$ cat src/rtl/seg7_scan_driver.sv
// seg7_scan_driver: time-multiplexed N-digit seven-segment scanner.
// A packed hex value is captured into a shadow register on load and
// moved into the display register only at the end of a full frame, so
// a frame is never shown half old / half new.  Each digit slot opens
// with a blanking window to hide segment ghosting while the anode
// switches.  All visible outputs are registered, one cycle behind the
// scan state.
module seg7_scan_driver #(
    parameter int unsigned N_DIGITS   = 4,
    parameter int unsigned DIV        = 1000,
    parameter int unsigned BLANK      = 16,
    parameter bit          ACTIVE_LOW = 1'b0
) (
    input  logic                  clk,
    input  logic                  rst,
    input  logic [4*N_DIGITS-1:0] value,
    input  logic [N_DIGITS-1:0]   dp_in,
    input  logic                  load,
    input  logic                  lz_en,
    output logic [6:0]            seg,
    output logic                  dp,
    output logic [N_DIGITS-1:0]   an,
    output logic                  frame_tick
);

    localparam int unsigned CNT_W = (DIV > 1) ? $clog2(DIV) : 1;
    localparam int unsigned IDX_W = (N_DIGITS > 1) ? $clog2(N_DIGITS) : 1;
    localparam logic [CNT_W-1:0] CNT_LAST = CNT_W'(DIV - 1);
    localparam logic [IDX_W-1:0] IDX_LAST = IDX_W'(N_DIGITS - 1);

    // Scan position
    logic [CNT_W-1:0]      r_div_cnt;
    logic [IDX_W-1:0]      r_dig_idx;

    // Shadow (written by load) and display (drives the outputs)
    logic [4*N_DIGITS-1:0] r_sh_value;
    logic [N_DIGITS-1:0]   r_sh_dp;
    logic                  r_sh_lz;
    logic [4*N_DIGITS-1:0] r_disp_value;
    logic [N_DIGITS-1:0]   r_disp_dp;
    logic                  r_disp_lz;

    // Registered outputs
    logic [6:0]            r_seg;
    logic                  r_dp;
    logic [N_DIGITS-1:0]   r_an;
    logic                  r_frame_tick;

    // Combinational scan decode
    logic                  w_slot_end;
    logic                  w_frame_end;
    logic                  w_blank;
    logic                  w_run;
    logic [N_DIGITS-1:0]   w_zero_run;
    logic [3:0]            w_nibble;
    logic                  w_dp_sel;
    logic [N_DIGITS-1:0]   w_an_sel;
    logic                  w_supp;
    logic [6:0]            w_seg_hi;
    logic                  w_dp_hi;
    logic [N_DIGITS-1:0]   w_an_hi;

    // Hex font, active-high, {a,b,c,d,e,f,g}
    function automatic logic [6:0] font(input logic [3:0] nib);
        logic [6:0] code;
        case (nib)
            4'h0:    code = 7'h7E;
            4'h1:    code = 7'h30;
            4'h2:    code = 7'h6D;
            4'h3:    code = 7'h79;
            4'h4:    code = 7'h33;
            4'h5:    code = 7'h5B;
            4'h6:    code = 7'h5F;
            4'h7:    code = 7'h70;
            4'h8:    code = 7'h7F;
            4'h9:    code = 7'h7B;
            4'hA:    code = 7'h77;
            4'hB:    code = 7'h1F;
            4'hC:    code = 7'h4E;
            4'hD:    code = 7'h3D;
            4'hE:    code = 7'h4F;
            default: code = 7'h47;
        endcase
        return code;
    endfunction

    assign w_slot_end  = (r_div_cnt == CNT_LAST);
    assign w_frame_end = w_slot_end && (r_dig_idx == IDX_LAST);

    generate
        if (BLANK == 0) begin : g_no_blank
            assign w_blank = 1'b0;
        end else begin : g_blank
            assign w_blank = (r_div_cnt < CNT_W'(BLANK));
        end
    endgenerate

    // Zero-run from the top digit down: bit i set when nibble i and every higher nibble are 0
    always_comb begin
        w_zero_run = '0;
        w_run      = 1'b1;
        for (int unsigned i = N_DIGITS; i > 0; i--) begin
            w_run           = w_run && (r_disp_value[4*(i-1) +: 4] == 4'h0);
            w_zero_run[i-1] = w_run;
        end
    end

    // Select the nibble, decimal point and anode of the digit being scanned
    always_comb begin
        w_nibble = 4'h0;
        w_dp_sel = 1'b0;
        w_an_sel = '0;
        w_supp   = 1'b0;
        for (int unsigned i = 0; i < N_DIGITS; i++) begin
            if (r_dig_idx == IDX_W'(i)) begin
                w_nibble    = r_disp_value[4*i +: 4];
                w_dp_sel    = r_disp_dp[i];
                w_an_sel[i] = 1'b1;
                w_supp      = r_disp_lz && (i != 0) && w_zero_run[i];
            end
        end
    end

    // Active-high output values before the polarity flip
    always_comb begin
        w_seg_hi = (w_blank || w_supp) ? 7'h00 : font(w_nibble);
        w_dp_hi  = w_blank ? 1'b0 : w_dp_sel;
        w_an_hi  = w_blank ? '0 : w_an_sel;
    end

    // Slot divider and digit index; the index only moves when the divider wraps
    always_ff @(posedge clk) begin
        if (rst) begin
            r_div_cnt <= '0;
            r_dig_idx <= '0;
        end else if (w_slot_end) begin
            r_div_cnt <= '0;
            r_dig_idx <= (r_dig_idx == IDX_LAST) ? '0 : r_dig_idx + IDX_W'(1);
        end else begin
            r_div_cnt <= r_div_cnt + CNT_W'(1);
        end
    end

    // Shadow capture on load; display refresh at the frame boundary, bypassing the shadow on a coincident load
    always_ff @(posedge clk) begin
        if (rst) begin
            r_sh_value   <= '0;
            r_sh_dp      <= '0;
            r_sh_lz      <= 1'b0;
            r_disp_value <= '0;
            r_disp_dp    <= '0;
            r_disp_lz    <= 1'b0;
        end else begin
            if (load) begin
                r_sh_value <= value;
                r_sh_dp    <= dp_in;
                r_sh_lz    <= lz_en;
            end
            if (w_frame_end) begin
                r_disp_value <= load ? value : r_sh_value;
                r_disp_dp    <= load ? dp_in : r_sh_dp;
                r_disp_lz    <= load ? lz_en : r_sh_lz;
            end
        end
    end

    // Output register: inactive level on reset, otherwise the decoded slot with polarity applied
    always_ff @(posedge clk) begin
        if (rst) begin
            r_seg        <= {7{ACTIVE_LOW}};
            r_dp         <= ACTIVE_LOW;
            r_an         <= {N_DIGITS{ACTIVE_LOW}};
            r_frame_tick <= 1'b0;
        end else begin
            r_seg        <= w_seg_hi ^ {7{ACTIVE_LOW}};
            r_dp         <= w_dp_hi ^ ACTIVE_LOW;
            r_an         <= w_an_hi ^ {N_DIGITS{ACTIVE_LOW}};
            r_frame_tick <= w_frame_end;
        end
    end

    assign seg        = r_seg;
    assign dp         = r_dp;
    assign an         = r_an;
    assign frame_tick = r_frame_tick;

endmodule

$ cat config.mk
export PLATFORM = ihp-sg13g2
export DESIGN_NAME = seg7_scan_driver
export DESIGN_NICKNAME = d
export VERILOG_FILES = /design/src/rtl/seg7_scan_driver.sv
export SDC_FILE = /design/constraint.sdc
export NUM_CORES = 1
export LEC_CHECK = 0
export ABC_AREA = 1
export BUFFER_PORTS_ARGS = -buffer_cell sg13g2_buf_2
export CORE_UTILIZATION = 35
export DETAILED_ROUTE_END_ITERATION = 6
export PLACE_DENSITY = 0.58
export SLEW_MARGIN = 20
export SYNTH_ARGS = -nofsm -noshare
export SYNTH_HDL_FRONTEND = slang
export SYNTH_SLANG_ARGS = --single-unit
export TNS_END_PERCENT = 50
$ cat constraint.sdc
create_clock -name clk -period 1.3 [get_ports clk]
set_input_delay 0.195 -clock clk [delete_from_list [all_inputs] [get_ports clk]]
set_output_delay 0.195 -clock clk [all_outputs]
set_load 0.01 [all_outputs]
$ cat ihp-sg13g2_excerpts/config.mk
# Excerpt of ihp-sg13g2/config.mk
# A value set with ?= is a default, which the design's own settings replace.
export DONT_USE_CELLS += \
sg13g2_lgcp_1 \
sg13g2_sighold \
sg13g2_slgcp_1 \
sg13g2_dfrbp_2
export CORE_MARGIN ?= 17.5
export PLACE_DENSITY ?= 0.65
export MIN_ROUTING_LAYER    ?= Metal2
export MAX_ROUTING_LAYER    ?= Metal5
$ cat ihp-sg13g2_excerpts/tech.lef
# Excerpt of ihp-sg13g2/lef/sg13g2_tech.lef
LAYER Metal2
  TYPE ROUTING ;
  DIRECTION VERTICAL ;
  PITCH 0.48 ;
  WIDTH 0.20 ;
END Metal2
LAYER Metal3
  TYPE ROUTING ;
  DIRECTION HORIZONTAL ;
  PITCH 0.42 ;
  WIDTH 0.20 ;
END Metal3
LAYER Metal4
  TYPE ROUTING ;
  DIRECTION VERTICAL ;
  PITCH 0.48 ;
  WIDTH 0.20 ;
END Metal4
LAYER Metal5
  TYPE ROUTING ;
  DIRECTION HORIZONTAL ;
  PITCH 0.42 ;
  WIDTH 0.20 ;
END Metal5
# Excerpt of ihp-sg13g2/lef/sg13g2_stdcell.lef
SITE CoreSite
  CLASS CORE ;
  SIZE 0.48 BY 3.78 ;
END CoreSite
$ cat ihp-sg13g2_excerpts/setRC.tcl
# Excerpt of ihp-sg13g2/setRC.tcl
# Resistance in kohm and capacitance in pF, per um of wire. Final timing uses extracted values instead.
set_layer_rc -layer Metal2 -resistance 2.53519E-03 -capacitance 1.69121E-04
set_layer_rc -layer Metal3 -resistance 1.54329E-03 -capacitance 1.82832E-04
set_layer_rc -layer Metal4 -resistance 6.31424E-04 -capacitance 1.66454E-04
set_layer_rc -layer Metal5 -resistance 6.84051E-04 -capacitance 8.57431E-05
set_wire_rc -signal -resistance 2.07259E-03 -capacitance 1.73072E-04
set_wire_rc -clock -resistance 2.48603E-03 -capacitance 1.44812E-04
$ cat ihp-sg13g2_excerpts/cells.lib
/* Parts of the Liberty data used for synthesis and timing (excerpt, values as in the source).
   Cells: for some kinds of gate, the type with the most total area after synthesis of the first
   run. It also covers part of the worst setup path after layout of the first run. Delay tables are
   given for some arcs of that path, cut to the rows and columns near its slews and loads.
   Everything else is left out. */
/* ihp-sg13g2/lib/sg13g2_stdcell_typ_1p20V_25C.lib */
library (sg13g2_stdcell_typ_1p20V_25C) {
  delay_model : table_lookup;
  capacitive_load_unit (1,pf);
  leakage_power_unit : "1pW";
  time_unit : "1ns";
  voltage_unit : "1V";
  input_threshold_pct_fall : 50;
  input_threshold_pct_rise : 50;
  nom_temperature : 25;
  nom_voltage : 1.2;
  output_threshold_pct_fall : 50;
  output_threshold_pct_rise : 50;
  slew_lower_threshold_pct_fall : 20;
  slew_lower_threshold_pct_rise : 20;
  slew_upper_threshold_pct_fall : 80;
  slew_upper_threshold_pct_rise : 80;
  operating_conditions (sg13g2_stdcell_typ_1p20V_25C) {
    process : 1;
    temperature : 25;
    voltage : 1.2;
  }
  lu_table_template (TIMING_DELAY_7x7ds1) {
    variable_1 : input_net_transition;
    variable_2 : total_output_net_capacitance;
  }
  cell (sg13g2_a21oi_1) {
    area : 9.072;
    cell_leakage_power : 114.477;
    pin (Y) {
      direction : "output";
      function : "!((A1*A2)+B1)";
      max_capacitance : 0.3;
      timing () {
        related_pin : "A2";
        timing_sense : negative_unate;
        timing_type : combinational;
        cell_fall (TIMING_DELAY_7x7ds1) {
          index_1 ("0.0966, 0.174, 0.3294");
          index_2 ("0.001, 0.0234");
          values ( \
            "0.0725252, 0.175583", \
            "0.0914559, 0.207923", \
            "0.117786, 0.261257" \
          );
        }
      }
    }
    pin (A1) {
      direction : "input";
      capacitance : 0.00301392;
    }
    pin (A2) {
      direction : "input";
      capacitance : 0.00304949;
    }
    pin (B1) {
      direction : "input";
      capacitance : 0.00287829;
    }
  }
  cell (sg13g2_buf_2) {
    area : 9.072;
    pin (X) {
      direction : "output";
      function : "A";
      max_capacitance : 0.6;
      timing () {
        related_pin : "A";
        timing_sense : positive_unate;
        timing_type : combinational;
        cell_rise (TIMING_DELAY_7x7ds1) {
          index_1 ("0.0966, 0.174, 0.3294");
          index_2 ("0.001, 0.0468");
          values ( \
            "0.0935084, 0.164723", \
            "0.117733, 0.190429", \
            "0.152792, 0.229717" \
          );
        }
      }
    }
    pin (A) {
      direction : "input";
      capacitance : 0.00261926;
    }
  }
  cell (sg13g2_dfrbpq_1) {
    area : 48.9888;
    cell_leakage_power : 510.516;
    pin (Q) {
      direction : "output";
      function : "IQ";
      max_capacitance : 0.3;
      timing () {
        related_pin : "CLK";
        timing_sense : non_unate;
        timing_type : rising_edge;
        cell_rise (TIMING_DELAY_7x7ds1) {
          index_1 ("0.0186, 0.0966");
          index_2 ("0.0234, 0.039, 0.0648");
          values ( \
            "0.221556, 0.264872, 0.336742", \
            "0.259702, 0.303134, 0.374646" \
          );
        }
      }
    }
    pin (CLK) {
      direction : "input";
      capacitance : 0.00276968;
    }
    pin (D) {
      direction : "input";
      capacitance : 0.00141962;
    }
    pin (RESET_B) {
      direction : "input";
      capacitance : 0.00508666;
    }
    ff (IQ,IQN) {
      clear : "RESET_B'";
      clocked_on : "CLK";
      next_state : "D";
    }
  }
  cell (sg13g2_nand2_1) {
    area : 7.2576;
    cell_leakage_power : 81.2456;
    pin (Y) {
      direction : "output";
      function : "!(A*B)";
      max_capacitance : 0.3;
      timing () {
        related_pin : "A";
        timing_sense : negative_unate;
        timing_type : combinational;
        cell_rise (TIMING_DELAY_7x7ds1) {
          index_1 ("0.0186, 0.0966, 0.174");
          index_2 ("0.001, 0.0234, 0.039");
          values ( \
            "0.022718, 0.0868603, 0.130096", \
            "0.0437056, 0.129513, 0.174291", \
            "0.0541793, 0.163308, 0.213434" \
          );
        }
      }
      timing () {
        related_pin : "B";
        timing_sense : negative_unate;
        timing_type : combinational;
        cell_fall (TIMING_DELAY_7x7ds1) {
          index_1 ("0.0186, 0.0966, 0.174");
          index_2 ("0.001, 0.0234, 0.039");
          values ( \
            "0.0350609, 0.128175, 0.191859", \
            "0.0596944, 0.16506, 0.229528", \
            "0.0739712, 0.196359, 0.264002" \
          );
        }
      }
    }
    pin (A) {
      direction : "input";
      capacitance : 0.00288593;
    }
    pin (B) {
      direction : "input";
      capacitance : 0.00297812;
    }
  }
  cell (sg13g2_nor2_1) {
    area : 7.2576;
    cell_leakage_power : 82.9235;
    pin (Y) {
      direction : "output";
      function : "!(A+B)";
      max_capacitance : 0.3;
    }
    pin (A) {
      direction : "input";
      capacitance : 0.00304068;
    }
    pin (B) {
      direction : "input";
      capacitance : 0.00291906;
    }
  }
  cell (sg13g2_nor2_2) {
    area : 10.8864;
    pin (Y) {
      direction : "output";
      function : "!(A+B)";
      max_capacitance : 0.3;
      timing () {
        related_pin : "A";
        timing_sense : negative_unate;
        timing_type : combinational;
        cell_rise (TIMING_DELAY_7x7ds1) {
          index_1 ("0.0186, 0.0966");
          index_2 ("0.001, 0.0234, 0.039, 0.0648");
          values ( \
            "0.0393946, 0.106203, 0.15156, 0.226241", \
            "0.0627281, 0.136898, 0.183051, 0.258155" \
          );
        }
      }
    }
    pin (A) {
      direction : "input";
      capacitance : 0.00580332;
    }
    pin (B) {
      direction : "input";
      capacitance : 0.00560432;
    }
  }
  cell (sg13g2_o21ai_1) {
    area : 9.072;
    cell_leakage_power : 126.64;
    pin (Y) {
      direction : "output";
      function : "!((A1+A2)*B1)";
      max_capacitance : 0.3;
      timing () {
        related_pin : "A2";
        timing_sense : negative_unate;
        timing_type : combinational;
        cell_rise (TIMING_DELAY_7x7ds1) {
          index_1 ("0.0186, 0.0966");
          index_2 ("0.001, 0.0234");
          values ( \
            "0.0584838, 0.216364", \
            "0.0878974, 0.251992" \
          );
        }
      }
    }
    pin (A1) {
      direction : "input";
      capacitance : 0.00337155;
    }
    pin (A2) {
      direction : "input";
      capacitance : 0.0033406;
    }
    pin (B1) {
      direction : "input";
      capacitance : 0.00320963;
    }
  }
}
-- Cells and area after synthesis of the first run, for the excerpt's cell types
- instances and area (cell type ; count ; area (um^2)):
    dfrbpq_1 ; 67 ; 3282.2
    nor2_1 ; 52 ; 377.4
    nand2_1 ; 50 ; 362.9
    o21ai_1 ; 34 ; 308.4
    a21oi_1 ; 31 ; 281.2
    nor2_2 ; 15 ; 163.3
    other types (19) ; 112 ; 943.4
    all cells ; 361 ; 5718.9

-- Worst setup path after layout of the first run, arc by arc
With extracted wires. A load is pins plus wire; the timer also models wire resistance, so a delay can differ from the table's value at that load.
- path kind: register -> register
- clock arrival at the launching flip-flop: 0.3298 ns
- arcs (cell type ; timing arc ; transitions ; input wire delay (ns) ; input transition (ns) ; fanout ; output load (pF) ; arc delay (ns)):
    dfrbpq_1 ; CLK -> Q ; rise -> rise ; 0.0000 ; 0.0342 ; 7 ; 0.0361 ; 0.2642
    buf_2 ; A -> X ; rise -> rise ; 0.0003 ; 0.1515 ; 5 ; 0.0259 ; 0.1498
    nor2_2 ; A -> Y ; rise -> fall ; 0.0003 ; 0.0654 ; 3 ; 0.0167 ; 0.0644
    nand2_1 ; A -> Y ; fall -> rise ; 0.0002 ; 0.0443 ; 1 ; 0.0044 ; 0.0405
    nand2_1 ; B -> Y ; rise -> fall ; 0.0000 ; 0.0356 ; 1 ; 0.0064 ; 0.0636
    nor2_2 ; A -> Y ; fall -> rise ; 0.0000 ; 0.0491 ; 6 ; 0.0356 ; 0.1533
    nand2_1 ; A -> Y ; rise -> fall ; 0.0009 ; 0.1619 ; 2 ; 0.0078 ; 0.1040
    o21ai_1 ; A2 -> Y ; fall -> rise ; 0.0000 ; 0.0777 ; 1 ; 0.0077 ; 0.1292
    a21oi_1 ; A2 -> Y ; rise -> fall ; 0.0001 ; 0.1137 ; 1 ; 0.0037 ; 0.0897
- arrival: 1.3903 ns
- required time: 1.5094 ns
- slack: 0.1191 ns

==> Flow_metrics.wiki, run 1 <==
{| class="wikitable"
! Metric !! Value
|-
| Synthesis-to-finish area growth || 23.2%
|-
| Setup Total Neg Slack || 0 ns
|-
| Worst r2r path cells || 8
|-
| Pins over their fanout limit || 1
|-
| Via count of the first global-routing pass || 2638
|-
| Stage delay of the slowest cell on the critical path || 0.26 ns
|-
| Sort of element at the start of the critical path || flop
|-
| Routed length per placed instance || between 15 and 20 um
|-
| Initial Util || 36.0%
|-
| Total clock buffers created by CTS || 17
|-
| Average cell area after synthesis || between 15 and 20 sq um
|-
| Count of routing violations after the opening detailed-route iteration || 100
|-
| Leading cell type by number of instances after synthesis || sg13g2_dfrbpq_1
|-
| Clock tree root buffer cell || sg13g2_buf_4
|-
| # IOs || 37
|-
| Req. time, crit path || 1.51 ns
|-
| Final net count || between 500 and 600
|-
| Clock tree from TritonCTS || built
|-
| Total vias in the final route || 2443
|-
| Chip Height || around 160 um
|-
| Placed inst area || about 0.0066 sq mm
|-
| Leading cell types by total area after synthesis || sg13g2_dfrbpq_1, sg13g2_nor2_1, sg13g2_nand2_1
|-
| Largest clock skew in the final design || between 0.002 and 0.003 ns
|-
| Count of inserted tapcells || 0
|-
| Top-area cell type share of the netlist area || between 50% and 60%
|-
| H-tree levels || 4
|-
| 1st-pass router iterations || 4
|-
| Port-buffer cells || 36
|-
| Total setup violations reported at the end of the flow || 0
|-
| Share of final-layout standard cells stronger than drive strength 1 || 17.1%
|-
| CTS Sinks || 67
|-
| Post-route ant nets || 0
|-
| Detailed placement HPWL || between 7000 and 8000 um
|-
| Unrepaired setup endpoints after global routing || no
|-
| Drt drc || 0
|-
| Die area || around 0.027 sq mm
|-
| Setup slack of the most critical reg-to-reg path || 0.12 ns
|-
| Most frequently used flop master after synthesis || sg13g2_dfrbpq_1
|-
| Placer's final routability congestion estimate || between 0.4 and 0.5
|-
| Outcome || finished, violations left
|-
| Synth unique cells || 25
|-
| Transition at the pin with the smallest max-transition slack || 0.235 ns
|-
| Cell at the slowest stage of the critical path || sg13g2_dfrbpq_1
|-
| PwrDens || approximately 650 mW/mm^2
|-
| Total congestion overflow || 0
|-
| End of the worst register-to-register path || seg[4]
|-
| Hold slack || roughly 0.066 ns
|-
| Final-report max-slew violation count || 0
|-
| Static leakage || roughly 580 nW
|-
| CTS Buffer Depth || 2
|-
| Number of antenna violations at the first check in global routing || 0
|-
| Cell chain of the critical path || buf_2 -> nor2_2 -> nand2_1 -> nand2_1 -> nor2_2 -> nand2_1 -> o21ai_1 -> a21oi_1
|-
| Count of max-cap constraint violations || 0
|-
| Number of rows created at floorplan || 33
|-
| Violated checks || max-fanout violations
|-
| Most used standard cells in the synthesized netlist || sg13g2_dfrbpq_1, sg13g2_nor2_1, sg13g2_nand2_1, sg13g2_inv_1, sg13g2_o21ai_1
|-
| Hold Path Sink || r_sh_dp[0]
|-
| Final Routed Wirelength || around 9000 um
|-
| CTS clk-pin slew, worst paths || roughly 0.03 ns
|-
| Number of hold violations in the final report || 0
|-
| Via density || 4.85
|-
| Diode insertion count for antenna repair || 0
|-
| Standard cell core area || around 0.016 sq mm
|-
| Fin crit period || around 1.2 ns
|-
| Clock latency at the later pin of the worst-skew pair || approximately 0.33 ns
|-
| Data arrival time of the critical path || between 1 and 1.5 ns
|-
| Normalized max-slew margin || 90.6%
|-
| Share of the yosys chip area belonging to registers || between 50% and 60%
|-
| Hold Path Depth || 3
|-
| Highest ir drop seen on vdd || between 7 and 8 mV
|-
| Final instance area || approximately 0.0070 sq mm
|-
| Cell Area, Synth || 0.00572 sq mm
|-
| Most numerous cell on the critical path || sg13g2_nand2_1
|-
| Cell accounting for the most synthesized area || sg13g2_dfrbpq_1
|-
| Yosys warnings || 1
|-
| Fmax || about 850 MHz
|-
| Instance count of the mapped netlist || 361
|-
| Critical path start-end classification || flop to flop
|-
| Beginning of the worst hold path || dp_in[0]
|-
| Final cycle utilization of the critical path || just over 90%
|-
| Die span in x || about 160 um
|-
| Sum of buffers and inverters on the critical path || 1
|-
| Path category of the worst min-delay check || input pin to flop
|-
| Worst-path fanout max || 7
|-
| Flip-flop and latch count after synthesis || 67
|-
| Total track usage || slightly above 5%
|-
| Largest net degree at the start of global routing || 17
|-
| CP Capture Type || flop
|-
| Global-route wire length before repair || 15200 um
|-
| Family of cells with the greatest summed delay on the critical path || simple AND/OR/NAND/NOR gates
|-
| Worst flop-to-flop path startpoint || r_dig_idx[0]
|}
## cells in the final DEF (no fill, tap or decap), types with 9 or more instances in the layout
cell	instances
sg13g2_nand2b_1	11
sg13g2_inv_1	53
sg13g2_buf_2	38
sg13g2_tiehi	67
sg13g2_nand2_1	50
sg13g2_nor2_1	52
sg13g2_buf_8	16
sg13g2_dfrbpq_1	66
sg13g2_nor3_1	14
sg13g2_buf_1	17
sg13g2_nor2_2	15
sg13g2_a21oi_1	31
sg13g2_nor2b_1	9
sg13g2_o21ai_1	34
## tightest hold or removal path, cell delays in order
cell and delay [ns]:
sg13g2_buf_2 0.06, sg13g2_inv_1 0.03, sg13g2_a21oi_1 0.08
## state kept, by name (all words and copies together), names as in the netlist, 2 cells and up
register,cells
r_div_cnt,10
r_dig_idx,2
r_sh_dp,4
r_disp_dp,4
an,4
r_sh_value,16
r_disp_value,16
seg,7
## power breakdown
part / total (mW) / switching [mW] / internal (mW)
registers: 2.85 / 0.00870 / 2.84
logic: 0.150 / 0.0929 / 0.0574
clock network: 1.56 / 0.603 / 0.956
total: 4.56 / 0.705 / 3.85
## worst max-delay path by stage
stage / startpoint / to / slack (ns) / cells past startpoint
floorplan: r_div_cnt[0] / r_disp_value[5] / 0.34 / 10
global placement: r_dig_idx[1] / seg[3] / 0.14 / 11
detailed placement: r_dig_idx[1] / seg[3] / 0.11 / 11
CTS: r_dig_idx[1] / seg[3] / 0.11 / 11
global route: r_dig_idx[0] / seg[1] / 0.007 / 10
finish: r_dig_idx[0] / seg[4] / 0.12 / 8
## kinds of logic (layout without fill, tap and decap cells)
kind of cell              count (synthesis)  count (layout)  synth area share, %
AOI/OAI and AO/OA                        68              68                 10.9
buffers and inverters                    56             133                 6.82
DFF                                      67              67                 57.4
xor gates and xnor gates                  1               1                0.254
other                                     1              67                0.127
and+or+nand+nor                         168             168                 24.5
## through the flow
step | total power, mW | cells | worst slack, ns | utilization (%)
after global routing | 4.72 | 504 | 0.00653 | 44.4
after global placement | 3.02 | 472 | 0.141 | 41.3
after floorplan | 2.97 | 427 | 0.342 | -
after CTS | 4.60 | 502 | 0.106 | 44.2
final | 4.56 | 504 | 0.119 | 44.4
after detailed placement | 3.02 | 472 | 0.110 | 41.3
## layout make-up
type / instances / area, sq um
multi-input combinational: 237 / 2040
clock buffer: 17 / 392
timing repair buffer: 58 / 513
tie: 67 / 486
sequential: 67 / 3280
clock inverter: 13 / 70.8
fill: 984 / 8820
inverter: 45 / 258
## layer usage
layer   vias to the layer above  routed length [um]  global-route usage (%)
Metal5                        -                   0                       0
Metal4                        0                  53                       0
Metal3                       13                4020                    8.07
Metal2                     1021                4940                    12.7
Metal1                     1409                   -                       -
## timing repair
action	CTS	global route
hold endpoints to repair	0	1
resized for setup	0	3
endpoints found under the setup margin	0	5
setup buffers	0	1
hold buffers	0	1
No activity file was read; power rests on OpenSTA's default activity.
==> run 2, diff against run 1 <==
--- a/config.mk
+++ b/config.mk
@@ -7,9 +7,9 @@
 export LEC_CHECK = 0
 export ABC_AREA = 1
 export BUFFER_PORTS_ARGS = -buffer_cell sg13g2_buf_2
-export CORE_UTILIZATION = 35
+export CORE_UTILIZATION = 58
 export DETAILED_ROUTE_END_ITERATION = 6
-export PLACE_DENSITY = 0.58
+export PLACE_DENSITY = 0.87
 export SLEW_MARGIN = 20
 export SYNTH_ARGS = -nofsm -noshare
 export SYNTH_HDL_FRONTEND = slang
==> run 2 against run 1 <==
Via count grew 5.5%; combinational power grew 4%; the run still ends with max-fanout violations unresolved; cell count shrank 0.40%; final area shrank 0.10%; highest routed layer unchanged; core utilization grew 31 points; sequential share of layout area is essentially flat; largest power group unchanged; first-iteration DRC count grew 88%; largest cell class unchanged; global-route usage grew 2.7 points.
==> Flow_metrics.wiki, run 2 (synthesis results as in run 1) <==
{| class="wikitable"
! Metric !! Value
|-
| Number of hold violations in the final report || 0
|-
| Chip Height || around 130 um
|-
| Stage delay of the slowest cell on the critical path || ~0.25 ns
|-
| Placer's final routability congestion estimate || 0.477
|-
| Largest clock skew in the final design || between 0.005 and 0.006 ns
|-
| Total track usage || just under 8%
|-
| CP Capture Type || flop
|-
| Via density || 5.13
|-
| Total congestion overflow || 0
|-
| Static leakage || between 150 and 200 nW
|-
| Initial Util || about three fifths
|-
| Cell chain of the critical path || buf_2 -> nand2_2 -> nor2_1 -> nor2_1 -> nand2_2 -> nand2_1 -> a21oi_1 -> nand2_1 -> nand2_1 -> nor2_1
|-
| Fin crit period || ~1.2 ns
|-
| Transition at the pin with the smallest max-transition slack || approximately 0.23 ns
|-
| Highest ir drop seen on vdd || between 7 and 8 mV
|-
| Count of inserted tapcells || 0
|-
| Final-report max-slew violation count || 0
|-
| Final net count || 515
|-
| Diode insertion count for antenna repair || 0
|-
| CTS Sinks || 67
|-
| Fmax || approximately 800 MHz
|-
| Detailed placement HPWL || between 7000 and 8000 um
|-
| CTS clk-pin slew, worst paths || ~0.030 ns
|-
| Synthesis-to-finish area growth || 23.0%
|-
| Outcome || finished, violations left
|-
| Req. time, crit path || 1.52 ns
|-
| Normalized max-slew margin || about 91%
|-
| Final cycle utilization of the critical path || 95.3%
|-
| Violated checks || max-fanout violations
|-
| Worst-path fanout max || 6
|-
| Total vias in the final route || 2577
|-
| Routed length per placed instance || ~19 um
|-
| Total chip power || around 4.5 mW
|-
| Standard cell core area || between 0.009 and 0.01 sq mm
|-
| Largest net degree at the start of global routing || 17
|-
| Most frequent standard cell in the layout excluding fill and tap cells || sg13g2_tiehi
|-
| Total clock buffers created by CTS || 17
|-
| Die span in x || 134 um
|-
| Port-buffer cells || 36
|-
| Via count of the first global-routing pass || about 2700
|-
| Drt drc || 0
|-
| Clock tree from TritonCTS || built
|-
| Count of max-cap constraint violations || 0
|-
| Registers with the most flip-flops || r_disp_value x16, r_sh_value x16, r_div_cnt x10
|-
| Share of final-layout standard cells stronger than drive strength 1 || 17.3%
|-
| Hold-fix buffers, CTS || 0
|-
| Final Routed Wirelength || 9540 um
|-
| 1st-pass router iterations || 4
|-
| Pins over their fanout limit || 1
|-
| # IOs || 37
|-
| Data arrival time of the critical path || 1.46 ns
|-
| Count of routing violations after the opening detailed-route iteration || between 150 and 200
|-
| Sort of element at the start of the critical path || flop
|-
| Post-route ant nets || 0
|-
| Global-route wire length before repair || 15700 um
|-
| Clock latency at the later pin of the worst-skew pair || around 0.34 ns
|-
| Total setup violations reported at the end of the flow || 0
|-
| PwrDens || 645 mW/mm^2
|-
| Cell at the slowest stage of the critical path || sg13g2_dfrbpq_1
|-
| H-tree levels || 4
|-
| Number of antenna violations at the first check in global routing || 0
|-
| Most used cells in the layout excluding fill and tap cells || sg13g2_tiehi, sg13g2_dfrbpq_1, sg13g2_inv_1, sg13g2_nor2_1, sg13g2_nand2_1
|-
| Clock tree root buffer cell || sg13g2_buf_4
|-
| Critical path start-end classification || flop to flop
|-
| Path category of the worst min-delay check || input pin to flop
|-
| Number of rows created at floorplan || 25
|-
| CTS Buffer Depth || 2
|-
| Hold slack || 0.0558 ns
|-
| Die area || around 0.018 sq mm
|}
==> run 2: cell type report <==
type                       count  area, sq um
tie                           67          486
clock inverter                13         70.8
fill                         418         2310
multi-input combinational    237         2040
timing repair buffer          56          506
sequential                    67         3280
clock buffer                  17          392
inverter                      45          258
==> run 2: routing by layer <==
metal | GRT usage, % | routed length [um]
Metal2 | 21.2 | 5300
Metal3 | 11.0 | 3770
Metal4 | 0.104 | 465
Metal5 | 0 | 0
==> run 2: where the power goes <==
| group | total, mW | internal (mW) | switching, mW |
|---|---|---|---|
| clock network | 1.54 | 0.956 | 0.579 |
| logic | 0.156 | 0.0579 | 0.0980 |
| registers | 2.85 | 2.84 | 0.00998 |
==> run 2: repair_timing <==
action                                  4_1_cts  5_1_grt
endpoints found under the setup margin        0        6
resized for setup                             0        3
setup buffers                                 0        2
==> run 2: worst paths after layout <==
| kind | startpoint | end | slack, ns | depth (start not counted) |
|---|---|---|---|---|
| setup / recovery | r_dig_idx[0] | seg[6] | 0.06 | 10 |
| hold / removal | rst | r_dig_idx[0] | 0.06 | 2 |
| setup reg to reg | r_dig_idx[0] | seg[6] | 0.06 | 10 |
| hold reg to reg | r_disp_value[0] | r_disp_value[0] | 0.30 | 2 |
==> run 2: worst max-delay path: cells and delay by family, from the launching register on <==
family	cells	cell delay (ns)
simple gates	8	0.60
flops	1	0.25
buf+inv	1	0.16
compound gates	1	0.12
==> run 2: through the flow <==
stage | area, sq um | utilization [%] | instances | TNS, ns | setup WS, ns
floorplan | 6200 | - | 427 | 0 | 0.342
global placement | 6550 | 70.1 | 470 | 0 | 0.141
detailed placement | 6550 | 70.1 | 470 | 0 | 0.109
CTS | 7020 | 75.1 | 500 | 0 | 0.0429
global route | 7040 | 75.3 | 502 | -0.0257 | -0.0244
finish | 7040 | 75.3 | 502 | 0 | 0.0605
==> run 3, diff against run 2 <==
==> constraint.sdc (replaced) <==
create_clock -name clk -period 1.4 [get_ports clk]
set_input_delay 0.21 -clock clk [delete_from_list [all_inputs] [get_ports clk]]
set_output_delay 0.21 -clock clk [all_outputs]
set_load 0.01 [all_outputs]
==> run 3 against run 2 <==
The flow still finishes with violations (max-fanout violations); core utilization fell by 0.56 points; die area unchanged; first-iteration DRC count fell by 19%; worst setup slack improved by 0.097 ns; via count up 0.74%; power is 7.2% lower; final area decreased by 0.75%; sequential power is 7.0% lower; non-clock buffer count decreased by 2; combinational power shrank 9.6%; count of clock-buffer cells in the layout unchanged; sequential share of layout area increased by 0.33 points.
==> Flow_metrics.wiki, run 3 (synthesis results as in run 1) <==
{| class="wikitable"
! Metric !! Value
|-
| Largest net degree at the start of global routing || 17
|-
| Worst flop-to-flop path startpoint || r_dig_idx[0]
|-
| Most used cells in the layout excluding fill and tap cells || sg13g2_dfrbpq_1, sg13g2_tiehi, sg13g2_inv_1, sg13g2_nor2_1, sg13g2_nand2_1
|-
| Synthesis-to-finish area growth || 22.1%
|-
| Post-CTS setup buffer count || 0
|-
| Number of hold violations in the final report || 0
|-
| # IOs || 37
|-
| Chip Height || around 130 um
|-
| H-tree levels || 4
|-
| Filler cells || about 430
|-
| Total chip power || roughly 4.2 mW
|-
| Placer's final routability congestion estimate || between 0.4 and 0.5
|-
| Count of max-cap constraint violations || 0
|-
| Req. time, crit path || roughly 1.6 ns
|-
| Highest ir drop seen on vdd || about 4.7 mV
|-
| Total vias in the final route || between 2000 and 3000
|-
| Violated checks || max-fanout violations
|-
| Number of standard cells in the final layout excluding fillers || 500
|-
| Placed inst area || 0.00652 sq mm
|-
| Detailed placement HPWL || just over 7000 um
|-
| CP Capture Type || flop
|-
| Unrepaired setup endpoints after global routing || no
|-
| Fin crit period || 1.24 ns
|-
| Sum of buffers and inverters on the critical path || 2
|-
| Beginning of the worst hold path || rst
|-
| Clock tree from TritonCTS || built
|-
| Initial Util || approximately three fifths
|-
| Area taken by flip-flops and latches || 0.00328 sq mm
|-
| CTS clk-pin slew, worst paths || approximately 0.03 ns
|-
| Via count of the first global-routing pass || approximately 2600
|-
| Total congestion overflow || 0
|-
| Final-report max-slew violation count || 0
|-
| Setup Slack @ Placement || ~0.18 ns
|-
| Static leakage || between 150 and 200 nW
|-
| Hold slack || about 0.048 ns
|-
| Post-route ant nets || 0
|-
| Total clock buffers created by CTS || 17
|-
| Quantity of gates resized following cts || 0
|-
| Number of cells after detailed placement || 470
|-
| Data arrival time of the critical path || around 1.5 ns
|-
| Worst-path fanout max || 7
|-
| Global-route wire length before repair || between 15000 and 20000 um
|-
| Final cycle utilization of the critical path || between 80% and 90%
|-
| Final core area utilization || approximately three quarters
|-
| Cell at the slowest stage of the critical path || sg13g2_dfrbpq_1
|-
| Total setup violations reported at the end of the flow || 0
|-
| Total track usage || 7.67%
|-
| 1st-pass router iterations || 4
|-
| Port-buffer cells || 36
|-
| Path category of the worst min-delay check || input pin to flop
|-
| Pins over their fanout limit || 1
|-
| Metal4 wire length || about 340 um
|-
| Outcome || finished, violations left
|-
| Largest clock skew in the final design || around 0.0089 ns
|-
| Family of cells with the greatest summed delay on the critical path || simple AND/OR/NAND/NOR gates
|-
| Length of routed wiring on Metal2 || about 5100 um
|-
| Multi-input combinational cell area || approximately 0.002 sq mm
|-
| Clock tree root buffer cell || sg13g2_buf_4
|-
| Final net count || slightly above 500
|-
| Count of routing violations after the opening detailed-route iteration || around 150
|-
| Number of rows created at floorplan || 25
|-
| PwrDens || around 600 mW/mm^2
|-
| Final Routed Wirelength || about 9300 um
|-
| Routed length per placed instance || ~19 um
|-
| Final instance area || between 0.006 and 0.007 sq mm
|-
| Normalized max-slew margin || about nine tenths
|-
| Standard cell core area || 0.00934 sq mm
|-
| Share of final-layout standard cells stronger than drive strength 1 || between 10% and 20%
|-
| CTS Buffer Depth || 2
|-
| Die area || ~0.018 sq mm
|-
| Number of antenna violations at the first check in global routing || 0
|-
| Most numerous cell on the critical path || sg13g2_nor2_1
|-
| Stage delay of the slowest cell on the critical path || ~0.25 ns
|-
| Die span in x || roughly 130 um
|-
| Diode insertion count for antenna repair || 0
|-
| Sort of element at the start of the critical path || flop
|-
| Setup Total Neg Slack || 0 ns
|-
| Transition at the pin with the smallest max-transition slack || around 0.23 ns
|-
| CP startpoint || r_dig_idx[0]
|-
| Fmax || slightly above 800 MHz
|-
| Worst Slack Setup Final || between 0.15 and 0.2 ns
|-
| Hold-fix buffers, CTS || 0
|-
| Clock latency at the later pin of the worst-skew pair || roughly 0.33 ns
|-
| Cell chain of the critical path || buf_1 -> nand2_2 -> nor2_1 -> nor2_1 -> nand2_2 -> nor2_1 -> inv_1 -> nand2_1 -> nand2_1 -> nand2_1 -> nor2_1
|-
| CTS Sinks || 67
|-
| Critical path start-end classification || flop to flop
|-
| Count of inserted tapcells || 0
|-
| Via density || 5.19
|-
| Length of routed Metal3 wiring || 3870 um
|-
| Registers with the most flip-flops || r_disp_value x16, r_sh_value x16, r_div_cnt x10
|-
| Drt drc || 0
|}
==> run 3: final timing paths <==
check / to / slack (ns) / cells past startpoint
setup / recovery: seg[6] / 0.16 / 11
hold reg to reg: r_div_cnt[0] / 0.28 / 1
hold / removal: r_dig_idx[0] / 0.05 / 2
setup reg to reg: seg[6] / 0.16 / 11
==> run 3: layout make-up <==
cell class,count,share of cell area (%)
inverter,45,3.66
clock inverter,13,1.01
multi-input combinational,237,29.2
clock buffer,17,5.61
sequential,67,47.0
timing repair buffer,54,6.55
tie,67,6.96
==> run 3: routing by layer <==
metal	track usage (%)	part of all wire [%]
Metal2	19.5	55
Metal4	0.104	3.6
Metal5	0	0
Metal3	12.0	42
==> run 3: power breakdown <==
group          total [mW]  switching [mW]  internal, mW
registers            2.65         0.00961          2.64
clock network        1.42           0.536         0.887
logic               0.141          0.0907        0.0508
==> run 3: worst register-to-register path, stage by stage (launching register included) <==
cell and delay, ns:
sg13g2_dfrbpq_1 0.25, sg13g2_buf_1 0.17, sg13g2_nand2_2 0.13, sg13g2_nor2_1 0.09, sg13g2_nor2_1 0.06, sg13g2_nand2_2 0.07
sg13g2_nor2_1 0.06, sg13g2_inv_1 0.07, sg13g2_nand2_1 0.06, sg13g2_nand2_1 0.04, sg13g2_nand2_1 0.05, sg13g2_nor2_1 0.06
